File: src/rtl/hazard_ctrl_if.sv
// Port bundle between the pipeline datapath and hazard_ctrl.
interface hazard_ctrl_if #(
  parameter int CNT_W = 16
);
  logic [4:0]       rs_ID, rt_ID;
  logic             usesRs_ID, usesRt_ID;
  logic [4:0]       rs_EX, rt_EX;
  logic [4:0]       rd_EX, rd_MEM, rd_WB;
  logic             RegWrite_EX, RegWrite_MEM, RegWrite_WB;
  logic             MemRead_EX, MemReq_MEM, mem_ready, branchTaken_EX;
  logic             pc_en;
  logic             en_IFID, en_IDEX, en_EXMEM, en_MEMWB;
  logic             flush_IFID, flush_IDEX, flush_EXMEM, flush_MEMWB;
  logic [1:0]       fwdA, fwdB;
  logic             mem_err;
  logic [CNT_W-1:0] stall_cnt;

  modport master (
    output rs_ID, rt_ID, usesRs_ID, usesRt_ID, rs_EX, rt_EX,
           rd_EX, rd_MEM, rd_WB, RegWrite_EX, RegWrite_MEM, RegWrite_WB,
           MemRead_EX, MemReq_MEM, mem_ready, branchTaken_EX,
    input  pc_en, en_IFID, en_IDEX, en_EXMEM, en_MEMWB,
           flush_IFID, flush_IDEX, flush_EXMEM, flush_MEMWB,
           fwdA, fwdB, mem_err, stall_cnt
  );

  modport slave (
    input  rs_ID, rt_ID, usesRs_ID, usesRt_ID, rs_EX, rt_EX,
           rd_EX, rd_MEM, rd_WB, RegWrite_EX, RegWrite_MEM, RegWrite_WB,
           MemRead_EX, MemReq_MEM, mem_ready, branchTaken_EX,
    output pc_en, en_IFID, en_IDEX, en_EXMEM, en_MEMWB,
           flush_IFID, flush_IDEX, flush_EXMEM, flush_MEMWB,
           fwdA, fwdB, mem_err, stall_cnt
  );
endinterface

File: src/rtl/hazard_ctrl.sv
// Pipeline sequencer for the 5-stage MIPS core: init flush, hazard stalls,
// memory-wait freeze, branch squash. Define HAZARD_CTRL_FWD_EN for forwarding.
module hazard_ctrl #(
  parameter int INIT_CYC    = 4,
  parameter int MEM_TIMEOUT = 16,
  parameter int CNT_W       = 16
) (
  input logic          clk_HC,
  input logic          rst_HC,
  hazard_ctrl_if.slave hc
);
  typedef enum logic [1:0] {INIT, RUN, MEMWAIT} state_t;

  state_t           state, state_nxt;
  logic [3:0]       init_cnt, init_nxt;
  logic [7:0]       wait_cnt, wait_nxt;
  logic             mem_err, err_nxt;
  logic [CNT_W-1:0] stall_cnt;
  logic             stall_inc, run_sel;
  logic             match_ex, match_mem, hazard;

  always_comb begin
    match_ex  = hc.RegWrite_EX && (hc.rd_EX != '0) &&
                ((hc.usesRs_ID && hc.rs_ID == hc.rd_EX) ||
                 (hc.usesRt_ID && hc.rt_ID == hc.rd_EX));
    match_mem = hc.RegWrite_MEM && (hc.rd_MEM != '0) &&
                ((hc.usesRs_ID && hc.rs_ID == hc.rd_MEM) ||
                 (hc.usesRt_ID && hc.rt_ID == hc.rd_MEM));
`ifdef HAZARD_CTRL_FWD_EN
    hazard = match_ex && hc.MemRead_EX;
    if (hc.RegWrite_MEM && hc.rd_MEM != '0 && hc.rd_MEM == hc.rs_EX)   hc.fwdA = 2'b10;
    else if (hc.RegWrite_WB && hc.rd_WB != '0 && hc.rd_WB == hc.rs_EX) hc.fwdA = 2'b01;
    else                                                               hc.fwdA = 2'b00;
    if (hc.RegWrite_MEM && hc.rd_MEM != '0 && hc.rd_MEM == hc.rt_EX)   hc.fwdB = 2'b10;
    else if (hc.RegWrite_WB && hc.rd_WB != '0 && hc.rd_WB == hc.rt_EX) hc.fwdB = 2'b01;
    else                                                               hc.fwdB = 2'b00;
    if (rst_HC || state == INIT) begin
      hc.fwdA = 2'b00;
      hc.fwdB = 2'b00;
    end
`else
    hazard  = match_ex || match_mem;
    hc.fwdA = 2'b00;
    hc.fwdB = 2'b00;
`endif
  end

  always_comb begin
    state_nxt      = state;
    init_nxt       = init_cnt;
    wait_nxt       = wait_cnt;
    err_nxt        = mem_err;
    stall_inc      = 1'b0;
    run_sel        = 1'b0;
    hc.pc_en       = 1'b1;
    hc.en_IFID     = 1'b1;
    hc.en_IDEX     = 1'b1;
    hc.en_EXMEM    = 1'b1;
    hc.en_MEMWB    = 1'b1;
    hc.flush_IFID  = 1'b0;
    hc.flush_IDEX  = 1'b0;
    hc.flush_EXMEM = 1'b0;
    hc.flush_MEMWB = 1'b0;

    case (state)
      RUN: begin
        if (hc.MemReq_MEM && !hc.mem_ready) begin
          state_nxt = MEMWAIT;
          wait_nxt  = 8'd1;
        end else begin
          run_sel = 1'b1;
        end
      end
      MEMWAIT: begin
        if (hc.mem_ready) begin
          run_sel   = 1'b1;
          state_nxt = RUN;
          wait_nxt  = '0;
        end else if (wait_cnt == 8'(MEM_TIMEOUT)) begin
          err_nxt   = 1'b1;
          state_nxt = RUN;
          wait_nxt  = '0;
        end else begin
          wait_nxt  = wait_cnt + 8'd1;
        end
      end
      default: begin
        init_nxt = init_cnt + 4'd1;
        if (init_cnt == 4'(INIT_CYC - 1)) begin
          state_nxt = RUN;
          init_nxt  = '0;
        end
      end
    endcase

    // Memory freeze covers the entry cycle and every unready wait cycle;
    // a ready cycle falls through to the normal RUN priority instead.
    if (state != INIT && !run_sel) begin
      hc.pc_en       = 1'b0;
      hc.en_IFID     = 1'b0;
      hc.en_IDEX     = 1'b0;
      hc.en_EXMEM    = 1'b0;
      hc.flush_MEMWB = 1'b1;
      stall_inc      = 1'b1;
    end else if (run_sel && hc.branchTaken_EX) begin
      hc.flush_IFID  = 1'b1;
      hc.flush_IDEX  = 1'b1;
    end else if (run_sel && hazard) begin
      hc.pc_en       = 1'b0;
      hc.en_IFID     = 1'b0;
      hc.flush_IDEX  = 1'b1;
      stall_inc      = 1'b1;
    end

    if (rst_HC || state == INIT) begin
      hc.pc_en       = 1'b0;
      hc.en_IFID     = 1'b1;
      hc.en_IDEX     = 1'b1;
      hc.en_EXMEM    = 1'b1;
      hc.en_MEMWB    = 1'b1;
      hc.flush_IFID  = 1'b1;
      hc.flush_IDEX  = 1'b1;
      hc.flush_EXMEM = 1'b1;
      hc.flush_MEMWB = 1'b1;
      stall_inc      = 1'b0;
    end
  end

  always_ff @(posedge clk_HC) begin
    if (rst_HC) begin
      state     <= INIT;
      init_cnt  <= '0;
      wait_cnt  <= '0;
      mem_err   <= 1'b0;
      stall_cnt <= '0;
    end else begin
      state    <= state_nxt;
      init_cnt <= init_nxt;
      wait_cnt <= wait_nxt;
      mem_err  <= err_nxt;
      if (stall_inc && stall_cnt != '1)
        stall_cnt <= stall_cnt + 1'b1;
    end
  end

  assign hc.mem_err   = mem_err;
  assign hc.stall_cnt = stall_cnt;
endmodule
File: src/flat_wrapper.sv
// flat-port wrapper written by rule: the top's interface ports become plain ports
module hazard_ctrl_flat 
#(
  parameter int INIT_CYC    = 4,
  parameter int MEM_TIMEOUT = 16,
  parameter int CNT_W       = 16
)
  (clk_HC, rst_HC, hc_rs_ID, hc_rt_ID, hc_usesRs_ID, hc_usesRt_ID, hc_rs_EX, hc_rt_EX, hc_rd_EX, hc_rd_MEM, hc_rd_WB, hc_RegWrite_EX, hc_RegWrite_MEM, hc_RegWrite_WB, hc_MemRead_EX, hc_MemReq_MEM, hc_mem_ready, hc_branchTaken_EX, hc_pc_en, hc_en_IFID, hc_en_IDEX, hc_en_EXMEM, hc_en_MEMWB, hc_flush_IFID, hc_flush_IDEX, hc_flush_EXMEM, hc_flush_MEMWB, hc_fwdA, hc_fwdB, hc_mem_err, hc_stall_cnt);
  hazard_ctrl_if #(.CNT_W(CNT_W)) hc_i ();
  input logic clk_HC;
  input logic rst_HC;
  input wire logic [$bits(hc_i.rs_ID)-1:0] hc_rs_ID;
  input wire logic [$bits(hc_i.rt_ID)-1:0] hc_rt_ID;
  input wire logic [$bits(hc_i.usesRs_ID)-1:0] hc_usesRs_ID;
  input wire logic [$bits(hc_i.usesRt_ID)-1:0] hc_usesRt_ID;
  input wire logic [$bits(hc_i.rs_EX)-1:0] hc_rs_EX;
  input wire logic [$bits(hc_i.rt_EX)-1:0] hc_rt_EX;
  input wire logic [$bits(hc_i.rd_EX)-1:0] hc_rd_EX;
  input wire logic [$bits(hc_i.rd_MEM)-1:0] hc_rd_MEM;
  input wire logic [$bits(hc_i.rd_WB)-1:0] hc_rd_WB;
  input wire logic [$bits(hc_i.RegWrite_EX)-1:0] hc_RegWrite_EX;
  input wire logic [$bits(hc_i.RegWrite_MEM)-1:0] hc_RegWrite_MEM;
  input wire logic [$bits(hc_i.RegWrite_WB)-1:0] hc_RegWrite_WB;
  input wire logic [$bits(hc_i.MemRead_EX)-1:0] hc_MemRead_EX;
  input wire logic [$bits(hc_i.MemReq_MEM)-1:0] hc_MemReq_MEM;
  input wire logic [$bits(hc_i.mem_ready)-1:0] hc_mem_ready;
  input wire logic [$bits(hc_i.branchTaken_EX)-1:0] hc_branchTaken_EX;
  output wire logic [$bits(hc_i.pc_en)-1:0] hc_pc_en;
  output wire logic [$bits(hc_i.en_IFID)-1:0] hc_en_IFID;
  output wire logic [$bits(hc_i.en_IDEX)-1:0] hc_en_IDEX;
  output wire logic [$bits(hc_i.en_EXMEM)-1:0] hc_en_EXMEM;
  output wire logic [$bits(hc_i.en_MEMWB)-1:0] hc_en_MEMWB;
  output wire logic [$bits(hc_i.flush_IFID)-1:0] hc_flush_IFID;
  output wire logic [$bits(hc_i.flush_IDEX)-1:0] hc_flush_IDEX;
  output wire logic [$bits(hc_i.flush_EXMEM)-1:0] hc_flush_EXMEM;
  output wire logic [$bits(hc_i.flush_MEMWB)-1:0] hc_flush_MEMWB;
  output wire logic [$bits(hc_i.fwdA)-1:0] hc_fwdA;
  output wire logic [$bits(hc_i.fwdB)-1:0] hc_fwdB;
  output wire logic [$bits(hc_i.mem_err)-1:0] hc_mem_err;
  output wire logic [$bits(hc_i.stall_cnt)-1:0] hc_stall_cnt;
  assign hc_i.rs_ID = hc_rs_ID;
  assign hc_i.rt_ID = hc_rt_ID;
  assign hc_i.usesRs_ID = hc_usesRs_ID;
  assign hc_i.usesRt_ID = hc_usesRt_ID;
  assign hc_i.rs_EX = hc_rs_EX;
  assign hc_i.rt_EX = hc_rt_EX;
  assign hc_i.rd_EX = hc_rd_EX;
  assign hc_i.rd_MEM = hc_rd_MEM;
  assign hc_i.rd_WB = hc_rd_WB;
  assign hc_i.RegWrite_EX = hc_RegWrite_EX;
  assign hc_i.RegWrite_MEM = hc_RegWrite_MEM;
  assign hc_i.RegWrite_WB = hc_RegWrite_WB;
  assign hc_i.MemRead_EX = hc_MemRead_EX;
  assign hc_i.MemReq_MEM = hc_MemReq_MEM;
  assign hc_i.mem_ready = hc_mem_ready;
  assign hc_i.branchTaken_EX = hc_branchTaken_EX;
  assign hc_pc_en = hc_i.pc_en;
  assign hc_en_IFID = hc_i.en_IFID;
  assign hc_en_IDEX = hc_i.en_IDEX;
  assign hc_en_EXMEM = hc_i.en_EXMEM;
  assign hc_en_MEMWB = hc_i.en_MEMWB;
  assign hc_flush_IFID = hc_i.flush_IFID;
  assign hc_flush_IDEX = hc_i.flush_IDEX;
  assign hc_flush_EXMEM = hc_i.flush_EXMEM;
  assign hc_flush_MEMWB = hc_i.flush_MEMWB;
  assign hc_fwdA = hc_i.fwdA;
  assign hc_fwdB = hc_i.fwdB;
  assign hc_mem_err = hc_i.mem_err;
  assign hc_stall_cnt = hc_i.stall_cnt;
  hazard_ctrl #(.INIT_CYC(INIT_CYC), .MEM_TIMEOUT(MEM_TIMEOUT), .CNT_W(CNT_W)) u_core (.clk_HC(clk_HC), .rst_HC(rst_HC), .hc(hc_i));
endmodule
File: config.mk
export PLATFORM = ihp-sg13g2
export DESIGN_NAME = hazard_ctrl_flat
export DESIGN_NICKNAME = d
export VERILOG_FILES = /design/src/rtl/hazard_ctrl_if.sv /design/src/rtl/hazard_ctrl.sv /design/src/flat_wrapper.sv
export SDC_FILE = /design/constraint.sdc
export NUM_CORES = 1
export LEC_CHECK = 0
export ABC_AREA = 0
export BUFFER_PORTS_ARGS = -buffer_cell sg13g2_buf_4
export CORE_MARGIN = 17
export CORE_UTILIZATION = 45
export DETAILED_ROUTE_END_ITERATION = 10
export GPL_TIMING_DRIVEN = 0
export PLACE_DENSITY = 0.79
export SLEW_MARGIN = 15
export SYNTH_ARGS = -nofsm -noshare
export SYNTH_HDL_FRONTEND = slang
export SYNTH_SLANG_ARGS = --single-unit
File: constraint.sdc
create_clock -name clk_HC -period 1.7 [get_ports clk_HC]
set_input_delay 0.17 -clock clk_HC [delete_from_list [all_inputs] [get_ports clk_HC]]
set_output_delay 0.17 -clock clk_HC [all_outputs]
set_load 0.05 [all_outputs]
==> results of run 1 <==
-- layer usage --
metal | part of all wire | wire length (um) | up-vias
Metal4 | 0.023 | 173 | 0
Metal3 | 0.45 | 3384 | 36
Metal1 | - | - | 1045
Metal5 | 0 | 0 | -
Metal2 | 0.53 | 4046 | 796
-- cell families (layout without fill, tap and decap cells) --
| kind of cell | after synthesis | after routing | share of synthesized area |
|---|---|---|---|
| and+or+nand+nor | 100 | 100 | 0.2694 |
| AOI/OAI and AO/OA | 49 | 49 | 0.1276 |
| muxes | 3 | 3 | 0.01461 |
| other | 2 | 36 | 0.003897 |
| xor gates and xnor gates | 30 | 30 | 0.1169 |
| DFF | 31 | 31 | 0.4077 |
| buffers and inverters | 28 | 107 | 0.05991 |
-- power by group through the flow --
stage          Clock, W  Combinational [W]  Sequential (W)
4_1_cts        0.000429           0.000195         0.00101
6_report       0.000414           0.000196         0.00101
5_1_grt        0.000468           0.000214         0.00101
3_3_place_gp          0           0.000188         0.00102
2_1_floorplan         0           0.000120         0.00102
3_5_place_dp          0           0.000194         0.00102
-- tightest hold or removal path: stages --
cell and delay (ps):
buf_8 50, nor2_1 30, mux2_1 100
-- state kept, by name, summed over array words and instances, names as in the netlist --
signal               count
u_core.state             2
u_core.hc.stall_cnt     16
u_core.hc.mem_err        1
u_core.wait_cnt          8
u_core.init_cnt          4
-- synth_stat cells (all sizes together) (6+ instances only) --
| cell | n |
|---|---|
| o21ai | 26 |
| nor2 | 16 |
| or3 | 11 |
| a21oi | 18 |
| buf | 13 |
| xnor2 | 12 |
| xor2 | 18 |
| nor2b | 7 |
| inv | 14 |
| nand3 | 11 |
| and2 | 9 |
| dfrbpq | 31 |
| nand2 | 12 |
| nor3 | 6 |
-- worst min path at each step --
| stage | endpoint | slack (ps) | cells after the start |
|---|---|---|---|
| 3_5_place_dp | u_core.hc.mem_err$_SDFFE_PP0P_ | 280 | 2 |
| 4_1_cts | u_core.hc.stall_cnt[7]$_SDFFE_PP0P_ | 160 | 3 |
| 5_1_grt | u_core.hc.stall_cnt[7]$_SDFFE_PP0P_ | 150 | 3 |
| 6_report | u_core.hc.stall_cnt[7]$_SDFFE_PP0P_ | 170 | 3 |
| 2_1_floorplan | u_core.wait_cnt[7]$_SDFFE_PP0P_ | 270 | 1 |
| 3_3_place_gp | u_core.hc.mem_err$_SDFFE_PP0P_ | 280 | 2 |
-- cell type report --
cell class              count  share of cell area
plain buffers              14             0.03331
clock buffers              15             0.03476
clock inverters             1            0.001086
inverters                  14             0.01557
multi-input cells         182              0.3928
flip-flops and latches     31              0.3034
tie cells                  36             0.05214
repair buffers             63              0.1669
-- per-stage QoR --
| stage | cells | setup WS [ps] | hold WS (ps) | utilization | total power [W] |
|---|---|---|---|---|---|
| floorplan | 277 | -12.13 | 269.8 | - | 0.001143 |
| global placement | 329 | 187.9 | 276.0 | 0.6055 | 0.001212 |
| detailed placement | 337 | -28.57 | 280.7 | 0.6129 | 0.001218 |
| CTS | 356 | 101.4 | 157.8 | 0.6385 | 0.001636 |
| global route | 356 | 5.040 | 149.3 | 0.6388 | 0.001694 |
| finish | 356 | 167.6 | 167.6 | 0.6388 | 0.001622 |
-- timing repair --
| action | CTS | global route |
|---|---|---|
| endpoints found under the setup margin | 7 | 6 |
| setup buffers | 3 | 0 |
| pin swaps | 3 | 1 |
| resized for setup | 0 | 1 |
==> flow_summary_export.csv, run 1 <==
group,metric,value,unit
run_status,status,"finished, final reports clean",
final_layout,drive_above_1_share,0.2247,
timing,worst-slew-pin-transition,250.5,ps
critical_path,regToRegSetupSlack,170,ps
synth,synth_largest_area_cell,"dfrbpq_1",
drt,detail_route.wirelength,7.604,mm
synth,post_synth_instance_area,3725,um2
power,power-per-cell-area,323.7,nW/um2
die,floorplan.die_area,15620,um2
final_layout,mostFrequentLayoutCell,"buf_4",
clock_network,clockRootBuffer,"buf_4",
critical_path,timing.rr.end,"u_core.hc.stall_cnt[2]$_SDFFE_PP0P_",
critical_path,worst_path_bufs_invs,3,
critical_path,critical_path_cell_count,7,
clock_network,cts-root-to-sink-buffers,2,
timing,finalSetupViolations,0,
critical_path,cp_max_fo,8,
synth,post_synth_main_area_contributors,"dfrbpq_1 (41%), xor2_1 (7.0%), o21ai_1 (6.3%), xnor2_1 (4.7%), a21oi_1 (3.7%)",
final_layout,n_antenna_cell,0,
global_route,grt_antenna_before_repair,0,
drt,via_per_inst,5.272,
power,share_clk_of_total_power,0.255,
synth,synth.yosys.warnings,1,
power,worst_ir_drop_vdd,3.484,mV
global_route,groute.layer.metal3.usage,0.1091,
drt,antenna_left,0,
critical_path,worstSetupEndpoint,"hc_en_IFID",
synth,number_of_instances_in_the_synthesized_netlist,243,
placed_design,finalWeightedCongestion,0.5740,
global_route,grt-ovfl-total,0,
critical_path,critical_path_cell_sequence,"buf_4, buf_1, o21ai_1, a21o_1, o21ai_1, o21ai_1, buf_4",
critical_path,crit_type,"reg2out",
drt,detailedRoute.firstPassIterationCount,4,
clock_network,worst_skew_pair_later_pin_latency,220,ps
die,chipWidth,125.0,um
run,maxCapViolCount,0,
power,leakagePower,204.5,nW
timing,timing.final.max_slew_violations,0,
final_layout,final.fill_count,430,
final_layout,multi_input_comb_area,1969,um2
final_layout,seqCellArea,1520,um2
final_layout,layout.cell_area.non_filler,5011,um2
power,net-switching-power,0.0002889,W
drt,drc_viols,0,
critical_path,timing.critical_path.slowest_cell_delay,190,ps
timing,fmax,652.6,MHz
synth,synth.top_cell.area_share,0.4077,
timing,setup_total_negative_slack,0,ps
critical_path,worstReg2RegStart,"u_core.state[0]$_SDFFE_PP0P_",
timing,timing_hold_violations_final,0,
timing,number_of_max_fanout_violations_in_the_final_report,0,
final_layout,highest_count_cells_in_the_layout_ignoring_fill_and_taps,"buf_4 (62), tiehi (32), dfrbpq_1 (30), o21ai_1 (26), buf_1 (24)",
timing,setup_repair_after_global_routing_missed_its_margin,"false",
global_route,grt_pass1_wl,12.09,mm
final_layout,nNetsFinal,397,
critical_path,path_depth_of_the_worst_reg2reg_path,10,
power,seqPwrFrac,0.624,
global_route,largest_net_degree_at_the_start_of_global_routing,9,
placed_design,detailed_place_hpwl,6.193,mm
clock_network,cts_max_level,3,
die,design.portCount,76,
drt,avgRoutedWirePerCell,21.36,um
synth,synth.ff_latch_count,31,
die,coreArea,7845,um2
clock_network,ctsHoldBuffers,0,
clock_network,clock_transition_at_path_regs,40,ps
die,fp-row-count,23,
critical_path,critPathTopFamily,"compound AO/OA/AOI/OAI gates",
worst_hold_path,hold_path.startpoint,"rst_HC",
placed_design,placement.io_buffers,52,
power,swShare,0.1780,
synth,post_synth.cell_area_avg,15.33,um2
clock_network,tritoncts,"done",
critical_path,startpoint,"u_core.state[0]$_SDFFE_PP0P_",
drt,first_iter_violations,73,
power,internal-power,0.001333,W
worst_hold_path,worst_hold_path_type,"in2reg",
timing,final.setup_skew,3.551,ps
global_route,grtUsagemetal4,0.0009132,
drt,dr_total_vias,1877,
synth,yosys.cell_types.count,35,
synth,synth_sequential_area_ratio,0.4077,
die,well_tap_count,0,
critical_path,worst_ep_required_time,1530,ps
placed_design,dpl_cell_area,4808,um2
clock_network,cts-buffers-inserted,9,
die,die_h,125.0,um
die,start_util,0.4748,
timing,min_period_over_period,0.9014,
critical_path,crit_path_start_kind,"flip-flop",
critical_path,endpoint_kind,"output pin",
timing,finalCriticalPeriod,1532,ps
critical_path,critPathSlowestCell,"o21ai_1",
final_layout,flow.area_growth_from_synthesis,34.53,%
timing,slew_headroom,0.9001,
synth,dominantRegCellSynth,"dfrbpq_1",
global_route,globalRoutemetal2Util,0.1799,
global_route,globalRoute.busiestLayer,"Metal2",
power,power.combinational.fraction,0.121,
global_route,globalRouteTotalUtil,0.07023,
global_route,grt_pass1_vias,1902,
critical_path,worst-endpoint-arrival,1360,ps
clock_network,numClockSinks,31,
critical_path,critical-path-top-cell-by-count,"o21ai_1",
Power figures use the tool's default switching activity.
==> run 2: changes to the inputs <==
--- a/config.mk
+++ b/config.mk
@@ -5,13 +5,13 @@
 export SDC_FILE = /design/constraint.sdc
 export NUM_CORES = 1
 export LEC_CHECK = 0
-export ABC_AREA = 0
+export ABC_AREA = 1
 export BUFFER_PORTS_ARGS = -buffer_cell sg13g2_buf_4
 export CORE_MARGIN = 17
 export CORE_UTILIZATION = 45
 export DETAILED_ROUTE_END_ITERATION = 10
 export GPL_TIMING_DRIVEN = 0
-export PLACE_DENSITY = 0.79
+export PLACE_DENSITY = 0.78
 export SLEW_MARGIN = 15
 export SYNTH_ARGS = -nofsm -noshare
 export SYNTH_HDL_FRONTEND = slang
==> constraint.sdc (replaced) <==
create_clock -name clk_HC -period 1.9 [get_ports clk_HC]
set_input_delay 0.19 -clock clk_HC [delete_from_list [all_inputs] [get_ports clk_HC]]
set_output_delay 0.19 -clock clk_HC [all_outputs]
set_load 0.05 [all_outputs]
==> run 2 against run 1 <==
  * Register-to-register slack got worse by 30 ps
  * Combinational power rose to 2.5 times the previous value
  * Flip-flop and latch count stayed put
  * Highest routed layer unchanged
==> flow_summary_export.csv, run 2 <==
group,metric,value,unit
timing,hold_ws,136.2,ps
critical_path,worst-endpoint-arrival,1860,ps
die,start_util,0.4694,
drt,via_per_inst,5.154,
power,internal-power,0.001300,W
critical_path,crit_path_start_kind,"flip-flop",
drt,detailedRoute.firstPassIterationCount,4,
power,worst_ir_drop_vdd,2.634,mV
timing,finalCriticalPeriod,1764,ps
final_layout,layout.cell_area.non_filler,5206,um2
final_layout,n_antenna_cell,0,
synth,yosys.cell_types.count,31,
power,leakagePower,228.6,nW
timing,timing.final.max_slew_violations,0,
global_route,grt_antenna_before_repair,0,
power,seqPwrFrac,0.544,
critical_path,worst_ep_required_time,2000,ps
global_route,globalRoute.busiestLayer,"Metal2",
synth,number_of_instances_in_the_synthesized_netlist,315,
final_layout,flow.area_growth_from_synthesis,30.59,%
power,power.combinational.fraction,0.274,
drt,first_iter_violations,116,
clock_network,worst_skew_pair_later_pin_latency,220,ps
power,share_clk_of_total_power,0.182,
power,post-layout-total-power,0.001795,W
run_status,status,"finished, final reports clean",
die,coreArea,8491,um2
final_layout,largest-register,"u_core.hc.stall_cnt",
drt,detail_route.wirelength.metal2,4.877,mm
clock_network,cts-buffers-inserted,9,
clock_network,numClockSinks,31,
clock_network,cts-root-to-sink-buffers,2,
placed_design,placedCellCount,406,
critical_path,endpoint_kind,"flip-flop",
global_route,largest_net_degree_at_the_start_of_global_routing,9,
drt,detailroute.wirelength.metal4,202,um
global_route,globalRouteTotalUtil,0.07189,
synth,post_synth.cell_area_avg,12.65,um2
global_route,globalRoutemetal2Util,0.1943,
final_layout,flip_flop_count_of_the_largest_register_all_copies_and_words_added,16,
global_route,grtUsagemetal4,0,
timing,setup_repair_after_global_routing_missed_its_margin,"false",
clock_network,ctsHoldBuffers,0,
die,well_tap_count,0,
clock_network,cts_max_level,3,
synth,synth.top_cells.by_count,"inv_1 (50), nand2_1 (48), nor2_1 (38)",
final_layout,mostFrequentLayoutCell,"buf_4",
power,power-per-cell-area,344.8,nW/um2
final_layout,final.fill_count,485,
synth,synth.top_cell.area_share,0.3810,
synth,synth_most_common_cell,"inv_1",
timing,fmax,566.9,MHz
placed_design,detailed_place_hpwl,6.846,mm
placed_design,finalWeightedCongestion,0.4896,
drt,detail_route.wirelength,8.189,mm
final_layout,drive_above_1_share,0.2185,
power,net-switching-power,0.0004948,W
timing,number_of_max_fanout_violations_in_the_final_report,0,
critical_path,cp_max_fo,8,
die,design.portCount,76,
timing,final.setup_skew,5.195,ps
final_layout,final_cells,421,
drt,drc_viols,0,
timing,slew_headroom,0.9089,
global_route,grt_pass1_vias,2178,
final_layout,final_util,0.6130,
synth,synth.ff_latch_count,31,
placed_design,dpl_cell_area,5024,um2
synth,synth_sequential_area_ratio,0.3810,
run,maxCapViolCount,0,
global_route,groute.layer.metal3.usage,0.1041,
drt,avgRoutedWirePerCell,19.45,um
global_route,grt-ovfl-total,0,
critical_path,crit_type,"reg2reg",
synth,post_synth_instance_area,3986,um2
die,floorplan.die_area,16410,um2
clock_network,clockRootBuffer,"buf_4",
die,fp-row-count,24,
worst_hold_path,worst_hold_path_type,"in2reg",
synth,synth_largest_area_cell,"dfrbpq_1",
die,chipWidth,128.1,um
drt,dr_total_vias,2170,
timing,finalSetupViolations,0,
clock_network,tritoncts,"done",
drt,antenna_left,0,
global_route,grt_pass1_wl,12.89,mm
clock_network,clock_transition_at_path_regs,40,ps
die,die_h,128.1,um
drt,wl_metal3,3.110,mm
timing,min_period_over_period,0.9284,
final_layout,highest_count_cells_in_the_layout_ignoring_fill_and_taps,"buf_4 (62), inv_1 (51), nand2_1 (48), nor2_1 (38), tiehi (32)",
final_layout,largest_registers,"u_core.hc.stall_cnt (16), u_core.wait_cnt (8), u_core.init_cnt (4)",
placed_design,placement.io_buffers,52,
power,swShare,0.2756,
synth,dominantRegCellSynth,"dfrbpq_1",
final_layout,nNetsFinal,468,
synth,synth.yosys.warnings,1,
timing,timing_hold_violations_final,0,
timing,worst-slew-pin-transition,228.5,ps
synth,post_synth_main_area_contributors,"dfrbpq_1 (38%), nand2_1 (8.7%), nor2_1 (6.9%), inv_1 (6.8%), nand3_1 (5.5%)",
run 2: cell count changes after synthesis, sizes merged, moves of 11 or more:
| cell | previous run | this run |
|---|---|---|
| nor3 | 6 | 20 |
| xor2 | 18 | 7 |
| inv | 14 | 52 |
| nand2 | 12 | 58 |
| nor2 | 16 | 40 |
| or3 | 11 | 0 |
| nand3 | 11 | 24 |
| o21ai | 26 | 4 |
run 2: power groups by stage:
| stage | Combinational [W] | Sequential [W] | Clock, W |
|---|---|---|---|
| 4_1_cts | 0.000492 | 0.000976 | 0.000338 |
| 5_1_grt | 0.000542 | 0.000980 | 0.000369 |
| 3_3_place_gp | 0.000472 | 0.000984 | 0 |
| 6_report | 0.000492 | 0.000976 | 0.000327 |
| 2_1_floorplan | 0.000320 | 0.000988 | 0 |
| 3_5_place_dp | 0.000490 | 0.000986 | 0 |
run 2: critical path, cell delays in order, from the launching register on:
cell and delay (ps):
dfrbpq_1 250, nand3_1 160, nor3_2 150, nand4_1 240, nor3_2 150, nand4_1 150, buf_1 110, buf_4 80
buf_1 150, nand3_1 70, nand2_1 60, nor2b_1 60
run 2: final timing paths:
kind / slack [ps] / cells past startpoint / startpoint / end
worst max register to register: 140 / 11 / u_core.hc.stall_cnt[2]$_SDFFE_PP0P_ / u_core.hc.stall_cnt[7]$_SDFFE_PP0P_
worst min-delay path: 140 / 2 / rst_HC / u_core.init_cnt[0]$_SDFFE_PP0N_
worst min register to register: 280 / 1 / u_core.wait_cnt[7]$_SDFFE_PP0P_ / u_core.wait_cnt[7]$_SDFFE_PP0P_
worst max-delay path: 140 / 11 / u_core.hc.stall_cnt[2]$_SDFFE_PP0P_ / u_core.hc.stall_cnt[7]$_SDFFE_PP0P_
run 2: timing repair:
action / in CTS / in global routing
pin swaps: 1 / 2
setup buffers: 2 / 3
endpoints found under the hold margin: 0 / 0
setup endpoints to repair: 8 / 10
gates resized for setup: 0 / 2
gates cloned: 0 / 0
run 2: layer usage:
| layer | up-vias | part of all wire |
|---|---|---|
| Metal2 | 930 | 0.60 |
| Metal5 | - | 0 |
| Metal1 | 1202 | - |
| Metal4 | 0 | 0.025 |
| Metal3 | 38 | 0.38 |
run 2: metrics by stage:
step,TNS (ps),worst slack [ps]
after floorplan,0,269.0
after global placement,0,199.5
after detailed placement,-546.0,-75.13
after CTS,0,34.07
after global routing,0,9.823
final,0,136.1
run 2: kinds of logic after synthesis:
| kind of cell | after synthesis | share of synthesized area |
|---|---|---|
| simple gates | 166 | 0.3537 |
| flops | 31 | 0.3810 |
| compound gates | 34 | 0.09512 |
| buf+inv | 64 | 0.1010 |
| xor+xnor | 18 | 0.06554 |
| other cells | 2 | 0.003641 |
run 2: final cells by class:
class,count,area [um2],share of cell area
plain buffers,12,112.5,0.02161
multi-input cells,218,2058,0.3953
flip-flops and latches,31,1519,0.2917
inverters,52,290.3,0.05577
clock inverters,1,5.443,0.001046
tie cells,36,261.3,0.05019
repair buffers,62,829.2,0.1593
clock buffers,9,130.6,0.02510
==> run 3: changes to the inputs <==
--- a/config.mk
+++ b/config.mk
@@ -7,6 +7,7 @@
 export LEC_CHECK = 0
 export ABC_AREA = 1
 export BUFFER_PORTS_ARGS = -buffer_cell sg13g2_buf_4
+export CORE_ASPECT_RATIO = 1.75
 export CORE_MARGIN = 17
 export CORE_UTILIZATION = 45
 export DETAILED_ROUTE_END_ITERATION = 10
==> run 3 against run 2 <==
  * Critical path depth up 5
  * Critical endpoint is now u_core.hc.stall_cnt[8]$_SDFFE_PP0P_
  * Power up 0.21%
  * Via count up 4.7%
  * Cell area up 2.5%
  * Core utilization up 1.2 points
  * Highest routed layer unchanged
  * Worst hold slack worse by 2.4 ps
==> flow_summary_export.csv, run 3 (same netlist as run 2, synthesis figures left out) <==
group,metric,value,unit
run_status,status,"finished, final reports clean",
clock_network,tritoncts,"done",
critical_path,cp_max_fo,4,
final_layout,nNetsFinal,486,
global_route,grt_pass1_wl,14.10,mm
final_layout,final.fill_count,504,
drt,detailedRoute.firstPassIterationCount,4,
critical_path,worst_ep_required_time,2000,ps
clock_network,ctsHoldBuffers,0,
die,die_h,158.5,um
placed_design,detailed_place_hpwl,7.117,mm
drt,antenna_left,0,
final_layout,n_antenna_cell,0,
timing,timing.final.max_slew_violations,0,
clock_network,cts-root-to-sink-buffers,2,
final_layout,drive_above_1_share,0.2187,
final_layout,largest-register,"u_core.hc.stall_cnt",
placed_design,detailedPlace.worstSlack,-87.84,ps
placed_design,placedCellCount,406,
timing,post-route-worst-setup-slack,54.77,ps
final_layout,largest_registers,"u_core.hc.stall_cnt (16), u_core.wait_cnt (8), u_core.init_cnt (4)",
drt,via_per_inst,5.178,
critical_path,crit_path_start_kind,"flip-flop",
placed_design,dpl_cell_area,5024,um2
final_layout,final_cells,439,
die,floorplan.die_area,16670,um2
global_route,grt-ovfl-total,0,
clock_network,numClockSinks,31,
final_layout,highest_count_cells_in_the_layout_ignoring_fill_and_taps,"buf_4 (62), inv_1 (51), nand2_1 (48), nor2_1 (38), buf_1 (34)",
die,fp-row-count,32,
power,net-switching-power,0.0004955,W
critical_path,critical_path_cell_sequence,"nand3_1, nor3_2, nand4_1, buf_1, buf_1, buf_1, buf_1, buf_1, buf_1, buf_1, buf_1, buf_1, buf_1, xnor2_1, nand3_1, a21oi_2",
global_route,largest_net_degree_at_the_start_of_global_routing,9,
final_layout,flip_flop_count_of_the_largest_register_all_copies_and_words_added,16,
timing,fmax,541.9,MHz
drt,dr_total_vias,2273,
timing,number_of_max_fanout_violations_in_the_final_report,0,
global_route,grt_pass1_vias,2184,
die,well_tap_count,0,
clock_network,cts_max_level,3,
critical_path,worstReg2RegStart,"u_core.hc.stall_cnt[0]$_SDFFE_PP0P_",
die,chipWidth,105.1,um
clock_network,clock_transition_at_path_regs,40,ps
drt,detail_route.wirelength,8.620,mm
power,internal-power,0.001303,W
timing,worst-slew-pin-transition,273.1,ps
worst_hold_path,worst_hold_path_type,"in2reg",
timing,slew_headroom,0.8911,
critical_path,startpoint,"u_core.hc.stall_cnt[0]$_SDFFE_PP0P_",
worst_hold_path,hold_path.startpoint,"rst_HC",
power,swShare,0.2755,
power,power.combinational.fraction,0.274,
critical_path,worst-endpoint-arrival,1940,ps
clock_network,worst_skew_pair_later_pin_latency,220,ps
drt,avgRoutedWirePerCell,19.64,um
final_layout,flow.area_growth_from_synthesis,33.91,%
global_route,globalRouteTotalUtil,0.07730,
timing,finalCriticalPeriod,1845,ps
critical_path,regToRegSetupSlack,50,ps
timing,finalSetupViolations,0,
global_route,grt_antenna_before_repair,0,
drt,drc_viols,0,
timing,hold_ws,133.8,ps
power,worst_ir_drop_vdd,2.010,mV
final_layout,mostFrequentLayoutCell,"buf_4",
critical_path,endpoint_kind,"flip-flop",
power,post-layout-total-power,0.001799,W
placed_design,placement.io_buffers,52,
critical_path,critPathSlowestCell,"dfrbpq_2",
timing,timing_hold_violations_final,0,
power,leakagePower,218.5,nW
die,start_util,0.4670,
drt,first_iter_violations,151,
power,seqPwrFrac,0.543,
power,power-per-cell-area,337.0,nW/um2
timing,min_period_over_period,0.9712,
timing,final.setup_skew,4.329,ps
placed_design,finalWeightedCongestion,0.5918,
final_layout,layout.cell_area.non_filler,5338,um2
clock_network,clockRootBuffer,"buf_4",
critical_path,timing.critical_path.slowest_cell_delay,200,ps
critical_path,critical-path-top-cell-by-count,"buf_1",
die,coreArea,8535,um2
clock_network,cts-buffers-inserted,9,
run,maxCapViolCount,0,
power,share_clk_of_total_power,0.183,
critical_path,crit_type,"reg2reg",
die,design.portCount,76,
run 3: power groups by stage:
stage                     Sequential (W)  Combinational (W)  Clock (W)
after floorplan                 0.000988           0.000320          0
final                           0.000977           0.000493   0.000329
after global placement          0.000983           0.000473          0
after global routing            0.000981           0.000556   0.000371
after CTS                       0.000977           0.000489   0.000339
after detailed placement        0.000987           0.000488          0
run 3: metrics by stage:
stage / setup TNS, ps / utilization
finish: 0 / 0.6254
global route: -91.61 / 0.6254
CTS: 0 / 0.6067
detailed placement: -599.4 / 0.5886
global placement: 0 / 0.5844
floorplan: 0 / -
run 3: repair_timing:
action / in CTS / in global routing
resized for setup: 0 / 4
endpoints found under the setup margin: 8 / 9
endpoints found under the hold margin: 0 / 0
pin swaps: 1 / 3
setup buffers: 2 / 21
run 3: layout make-up:
class / count / area, um2 / area share
Clock inverter: 1 / 5.443 / 0.001020
Tie cell: 36 / 261.3 / 0.04895
Clock buffer: 9 / 130.6 / 0.02447
Sequential cell: 31 / 1524 / 0.2855
Buffer: 12 / 112.5 / 0.02107
Inverter: 52 / 290.3 / 0.05438
Timing Repair Buffer: 80 / 963.4 / 0.1805
Multi-Input combinational cell: 218 / 2050 / 0.3841
run 3: worst paths after layout:
check | depth (start not counted) | end
worst max-delay path | 16 | u_core.hc.stall_cnt[8]$_SDFFE_PP0P_
worst min-delay path | 2 | u_core.init_cnt[0]$_SDFFE_PP0N_
worst max register to register | 16 | u_core.hc.stall_cnt[8]$_SDFFE_PP0P_
worst min register to register | 1 | u_core.wait_cnt[7]$_SDFFE_PP0P_
run 3: metal layers:
layer / track usage / routed length [um]
Metal5: 0 / 0
Metal3: 0.09554 / 3084
Metal2: 0.2261 / 5205
Metal4: 0.001395 / 331
run 3: worst max-delay path: cells and delay by family, from the launching register on:
family / cells / cell delay (ps)
DFF: 1 / 200
buffers and inverters: 10 / 740
xor gates and xnor gates: 1 / 70
and+or+nand+nor: 4 / 610
AOI/OAI and AO/OA: 1 / 90
